**src/rtl/nn_stimulus_driver.sv**
```systemverilog
// Host-loaded RNN job buffer: streams one job to the NN block over a 9-cycle
// in_valid burst, then collects and stores the 9-word out_valid response.
module nn_stimulus_driver #(
    parameter int DW      = 32,
    parameter int TIMEOUT = 1000
) (
    input  logic          clk_i,
    input  logic          rst_i,
    input  logic          wr_en_i,
    input  logic [2:0]    wr_sel_i,
    input  logic [3:0]    wr_addr_i,
    input  logic [DW-1:0] wr_data_i,
    input  logic          start_i,
    output logic          busy_o,
    output logic          done_o,
    output logic          err_timeout_o,
    output logic          err_gap_o,
    output logic          err_spurious_o,
    input  logic [3:0]    rd_addr_i,
    output logic [DW-1:0] rd_data_o,
    output logic          in_valid_o,
    output logic [DW-1:0] data_x_o,
    output logic [DW-1:0] data_h_o,
    output logic [DW-1:0] weight_u_o,
    output logic [DW-1:0] weight_w_o,
    output logic [DW-1:0] weight_v_o,
    input  logic          out_valid_i,
    input  logic [DW-1:0] out_i
);
    localparam int             WCW       = (TIMEOUT > 1) ? $clog2(TIMEOUT) : 1;
    localparam logic [WCW-1:0] WAIT_LAST = WCW'(TIMEOUT - 1);
    localparam logic [3:0]     LAST_IDX  = 4'd8;

    typedef enum logic [2:0] {
        S_IDLE,
        S_SEND,
        S_WAIT,
        S_COLLECT,
        S_FIN
    } state_e;

    state_e          state_q, state_d;
    logic [3:0]      idx_q, idx_d;
    logic [WCW-1:0]  wait_q, wait_d;
    logic            err_timeout_q, err_timeout_d;
    logic            err_gap_q, err_gap_d;
    logic            err_spurious_q, err_spurious_d;
    logic            res_we;
    logic [3:0]      res_idx;
    logic            send_d;
    logic            wr_ok;

    // Arrays 0..4 hold weight_u, weight_w, weight_v, data_x, data_h.
    logic [DW-1:0]   in_mem_q  [5][9];
    logic [DW-1:0]   res_mem_q [9];

    logic            in_valid_q;
    logic [DW-1:0]   data_x_q, data_h_q, weight_u_q, weight_w_q, weight_v_q;
    logic [DW-1:0]   rd_data_q;

    assign busy_o = (state_q == S_SEND) || (state_q == S_WAIT) || (state_q == S_COLLECT);
    assign done_o = (state_q == S_FIN);

    assign wr_ok = wr_en_i && !busy_o && (wr_addr_i <= LAST_IDX) && (wr_sel_i <= 3'd4)
                   && !((wr_sel_i == 3'd4) && (wr_addr_i > 4'd2));

    always_comb begin
        // NOTE: every output of this block gets a default first, so no path can infer a latch.
        state_d        = state_q;
        idx_d          = idx_q;
        wait_d         = wait_q;
        err_timeout_d  = err_timeout_q;
        err_gap_d      = err_gap_q;
        err_spurious_d = err_spurious_q;
        res_we         = 1'b0;
        res_idx        = idx_q;

        case (state_q)
            S_IDLE: begin
                if (start_i) begin
                    state_d        = S_SEND;
                    idx_d          = '0;
                    err_timeout_d  = 1'b0;
                    err_gap_d      = 1'b0;
                    err_spurious_d = 1'b0;
                end
            end
            S_SEND: begin
                if (idx_q == LAST_IDX) begin
                    state_d = S_WAIT;
                    wait_d  = '0;
                end else begin
                    idx_d = idx_q + 4'd1;
                end
            end
            S_WAIT: begin
                if (out_valid_i) begin
                    res_we  = 1'b1;
                    res_idx = '0;
                    idx_d   = 4'd1;
                    state_d = S_COLLECT;
                end else if (wait_q == WAIT_LAST) begin
                    err_timeout_d = 1'b1;
                    state_d       = S_FIN;
                end else begin
                    wait_d = wait_q + WCW'(1);
                end
            end
            S_COLLECT: begin
                if (out_valid_i) begin
                    res_we = 1'b1;
                    idx_d  = idx_q + 4'd1;
                    if (idx_q == LAST_IDX) state_d = S_FIN;
                end else begin
                    err_gap_d = 1'b1;
                    state_d   = S_FIN;
                end
            end
            S_FIN:   state_d = S_IDLE;
            default: state_d = S_IDLE;
        endcase

        // A response outside the window is flagged; seeing it alongside start still sets it.
        if (out_valid_i && ((state_q == S_IDLE) || (state_q == S_SEND) || (state_q == S_FIN)))
            err_spurious_d = 1'b1;
    end

    assign send_d = (state_d == S_SEND);

    always_ff @(posedge clk_i) begin
        // NOTE: sequential state uses non-blocking assignments so every register samples pre-edge values.
        if (rst_i) begin
            state_q        <= S_IDLE;
            idx_q          <= '0;
            wait_q         <= '0;
            err_timeout_q  <= 1'b0;
            err_gap_q      <= 1'b0;
            err_spurious_q <= 1'b0;
            in_valid_q     <= 1'b0;
            data_x_q       <= '0;
            data_h_q       <= '0;
            weight_u_q     <= '0;
            weight_w_q     <= '0;
            weight_v_q     <= '0;
            rd_data_q      <= '0;
        end else begin
            state_q        <= state_d;
            idx_q          <= idx_d;
            wait_q         <= wait_d;
            err_timeout_q  <= err_timeout_d;
            err_gap_q      <= err_gap_d;
            err_spurious_q <= err_spurious_d;
            in_valid_q     <= send_d;
            weight_u_q     <= send_d ? in_mem_q[0][idx_d] : '0;
            weight_w_q     <= send_d ? in_mem_q[1][idx_d] : '0;
            weight_v_q     <= send_d ? in_mem_q[2][idx_d] : '0;
            data_x_q       <= send_d ? in_mem_q[3][idx_d] : '0;
            data_h_q       <= (send_d && (idx_d < 4'd3)) ? in_mem_q[4][idx_d] : '0;
            rd_data_q      <= (rd_addr_i <= LAST_IDX) ? res_mem_q[rd_addr_i] : '0;
        end
    end

    // NOTE: storage arrays carry no reset; their contents are defined only by host writes and captures.
    always_ff @(posedge clk_i) begin
        if (wr_ok) in_mem_q[wr_sel_i][wr_addr_i] <= wr_data_i;
        if (res_we && !rst_i) res_mem_q[res_idx] <= out_i;
    end

    assign err_timeout_o  = err_timeout_q;
    assign err_gap_o      = err_gap_q;
    assign err_spurious_o = err_spurious_q;
    assign rd_data_o      = rd_data_q;
    assign in_valid_o     = in_valid_q;
    assign data_x_o       = data_x_q;
    assign data_h_o       = data_h_q;
    assign weight_u_o     = weight_u_q;
    assign weight_w_o     = weight_w_q;
    assign weight_v_o     = weight_v_q;

endmodule
```
**config.mk**
```make
export PLATFORM = ihp-sg13g2
export DESIGN_NAME = nn_stimulus_driver
export DESIGN_NICKNAME = d
export VERILOG_FILES = /design/src/rtl/nn_stimulus_driver.sv
export SDC_FILE = /design/constraint.sdc
export NUM_CORES = 2
export LEC_CHECK = 0
export BUFFER_PORTS_ARGS = -buffer_cell sg13g2_buf_2
export CORE_MARGIN = 20
export CORE_UTILIZATION = 65
export CTS_CLUSTER_SIZE = 8
export DETAILED_ROUTE_END_ITERATION = 7
export PLACE_DENSITY = 0.88
export SYNTH_ARGS = -nofsm -noshare
export SYNTH_HDL_FRONTEND = slang
export SYNTH_SLANG_ARGS = --single-unit
```
**constraint.sdc**
```tcl
create_clock -name clk_i -period 4.22 [get_ports clk_i]
set_input_delay 0.211 -clock clk_i [delete_from_list [all_inputs] [get_ports clk_i]]
set_output_delay 0.211 -clock clk_i [all_outputs]
set_load 0.005 [all_outputs]
```
==> metrics.txt <==
DRT Pass-1 Iters 5; share of cells above drive strength 1 0.0715; critical path's top delay family buffers and inverters; vias in the first global route 55,800; Vias 54,600; first-pass GRT wire length 439,000 µm; Slew Limit Headroom 0.584; TritonCTS clock tree built; H-tree depth 5; Crit path arrival time 3.53 ns; largest net degree at the start of global routing 17; worst path cell trace nor2_2 > nand3_1 > a221oi_1 > buf_1 > buf_1 > buf_1 > buf_1 > buf_1 > buf_1 > buf_1 > buf_1 > o21ai_1 > a21oi_1 > o21ai_1 > nand3_1; final-stage net count 8,650; fin area 172,000 µm²; FP Rows 124; Total GRT Usage 0.139; mapped cell area 145,000 µm²; Worst path slowest cell a221oi_1; antenna violations before repair 4; outcome finished, violations left; clock-pin slew on the worst setup and hold paths 0.03 ns; commonest non-fill, non-tap cell in the layout mux2_1; prevailing post-synth register cell dfrbpq_1; Routed Wire Length 293,000 µm; slowest cell delay on critical path 0.57 ns; synthesis warning total 3; core area 221,000 µm²; Worst Setup End Kind flip-flop; sequential area share after synthesis 0.590; Top Ports 278; hold violation total from the final report 0; Netlist cell types 35; Die W 513 µm; die area 263,000 µm²; worst path buffer plus inverter count 8; port buffer count 277; GR peak layer Metal2; unrepaired setup endpoints after global routing no; Post-Synthesis Cells 6,093; max-fanout violation count 2; GR Overflow Total 0; clk sink count 1,749; Final Util 0.776; Final HPWL DP 209,000 µm; number of max-cap violations 0; skew final 0.00983 ns; most frequent cells in the layout mux2_1 (1,824), dfrbpq_1 (1,749), tiehi (1,749); Vias/cell 6.36; Area Overhead vs Synth 18.4%; Hold Path Class in -> reg; Metal2 Track Usage GR 0.359; failing checks fanout limit; Metal4 usage in global routing 0.00807; routability cong. 0.503; # Taps 0; wire length per cell 34.1 µm; Worst-Margin Slew 1.04 ns; final worst-path cycle share 0.763; Residual DRC 0; minimum clock period after layout 3.22 ns; fmax 311 MHz; critical path class reg -> reg; Longest Clk Path Bufs 4; Die Height 513 µm; flops & latches, synth 1,749; VDD IR max 5.39 mV; setup TNS 0 ns; Pleak 4470 nW; initial DRC count 3,837; WP data required 4.53 ns; Clk Latency, worst-skew pair 0.44 ns; Metal3 GRT Util 0.206; syn_area_per_cell 23.8 µm²; crit path launch type flip-flop; Final Max Tran Viols 0; Starting Density 0.656; final setup fails 0; Root Driver buf_16; antenna viol nets, final 0; post-CTS setup buffer count 0; worst-path fanout max 8; Pwr Density 227 nW/µm²; most frequent CP cell buf_1; area post-placement 158,000 µm²; cts bufs inserted 268
[Yosys cell counts, drive strengths merged (4+ instances only)]
master | number | area (µm²)
mux4 | 64 | 2440
nor2b | 18 | 163
a22oi | 163 | 1770
nand3 | 395 | 3580
nor3 | 18 | 221
xnor2 | 9 | 131
or3 | 4 | 50.8
nand2 | 195 | 1420
nor4 | 14 | 196
dfrbpq | 1749 | 85700
inv | 16 | 90.7
nor2 | 113 | 838
a21o | 4 | 50.8
mux2 | 1824 | 33100
and2 | 12 | 109
nand2b | 39 | 354
buf | 716 | 8180
a21oi | 329 | 2980
o21ai | 398 | 3610
[cells by family (layout without fill, tap and decap cells)]
group	Yosys count	count (layout)	synth area share
buf+inv	732	1465	0.0570
flops	1749	1749	0.590
mux	1888	1888	0.245
xor+xnor	9	9	0.000900
simple gates	817	817	0.0485
compound gates	897	897	0.0583
other cells	1	1754	0.0000500
[per-stage QoR]
step	power (W)	cells	setup slack [ns]	hold slack, ns
after floorplan	0.0244	7841	2.71	0.284
final	0.0390	8579	1.00	0.103
after detailed placement	0.0247	8234	1.14	0.304
after CTS	0.0389	8574	1.10	0.00679
after global routing	0.0397	8574	0.735	0.0194
after global placement	0.0247	8234	1.27	0.299
[timing repair]
| action | CTS | global route |
|---|---|---|
| gates resized for setup | 0 | 0 |
| hold buffers | 66 | 0 |
| hold endpoints to repair | 163 | 0 |
[power breakdown]
part | internal (W) | switching (W)
Sequential | 0.0230 | 0.000139
Clock | 0.00942 | 0.00489
Combinational | 0.000601 | 0.000997
Total | 0.0330 | 0.00602
[metal layers]
metal	up-vias	routed length (µm)
Metal1	26400	-
Metal2	26000	156000
Metal3	2229	120000
Metal4	31	16200
Metal5	-	160
[state kept, by name, indices dropped and copies added (netlist names), 3 cells and up]
name	cells
state_q	3
data_x_o	32
res_mem_q	288
rd_data_o	32
in_mem_q	1248
data_h_o	32
weight_v_o	32
wait_q	10
weight_w_o	32
weight_u_o	32
idx_q	4
[cell type report]
class | instances | area, µm²
Clock buffer | 274 | 12400
Tie cell | 1749 | 12700
Inverter | 16 | 90.7
Timing Repair Buffer | 1175 | 9740
Antenna cell | 5 | 27.2
Fill cell | 7473 | 49600
Sequential cell | 1749 | 85700
Multi-Input combinational cell | 3611 | 51200
[worst paths after layout]
path                                      start  slack (ns)          endpoint  cells after the start
worst max-delay path                   idx_q[2]        1.00    weight_v_o[13]                     15
worst min-delay path              wr_data_i[16]        0.10  in_mem_q[0][208]                      2
worst max register to register         idx_q[2]        1.00    weight_v_o[13]                     15
worst min register to register  in_mem_q[2][27]        0.31    weight_v_o[27]                      2
No activity file was read; power rests on OpenSTA's default activity.
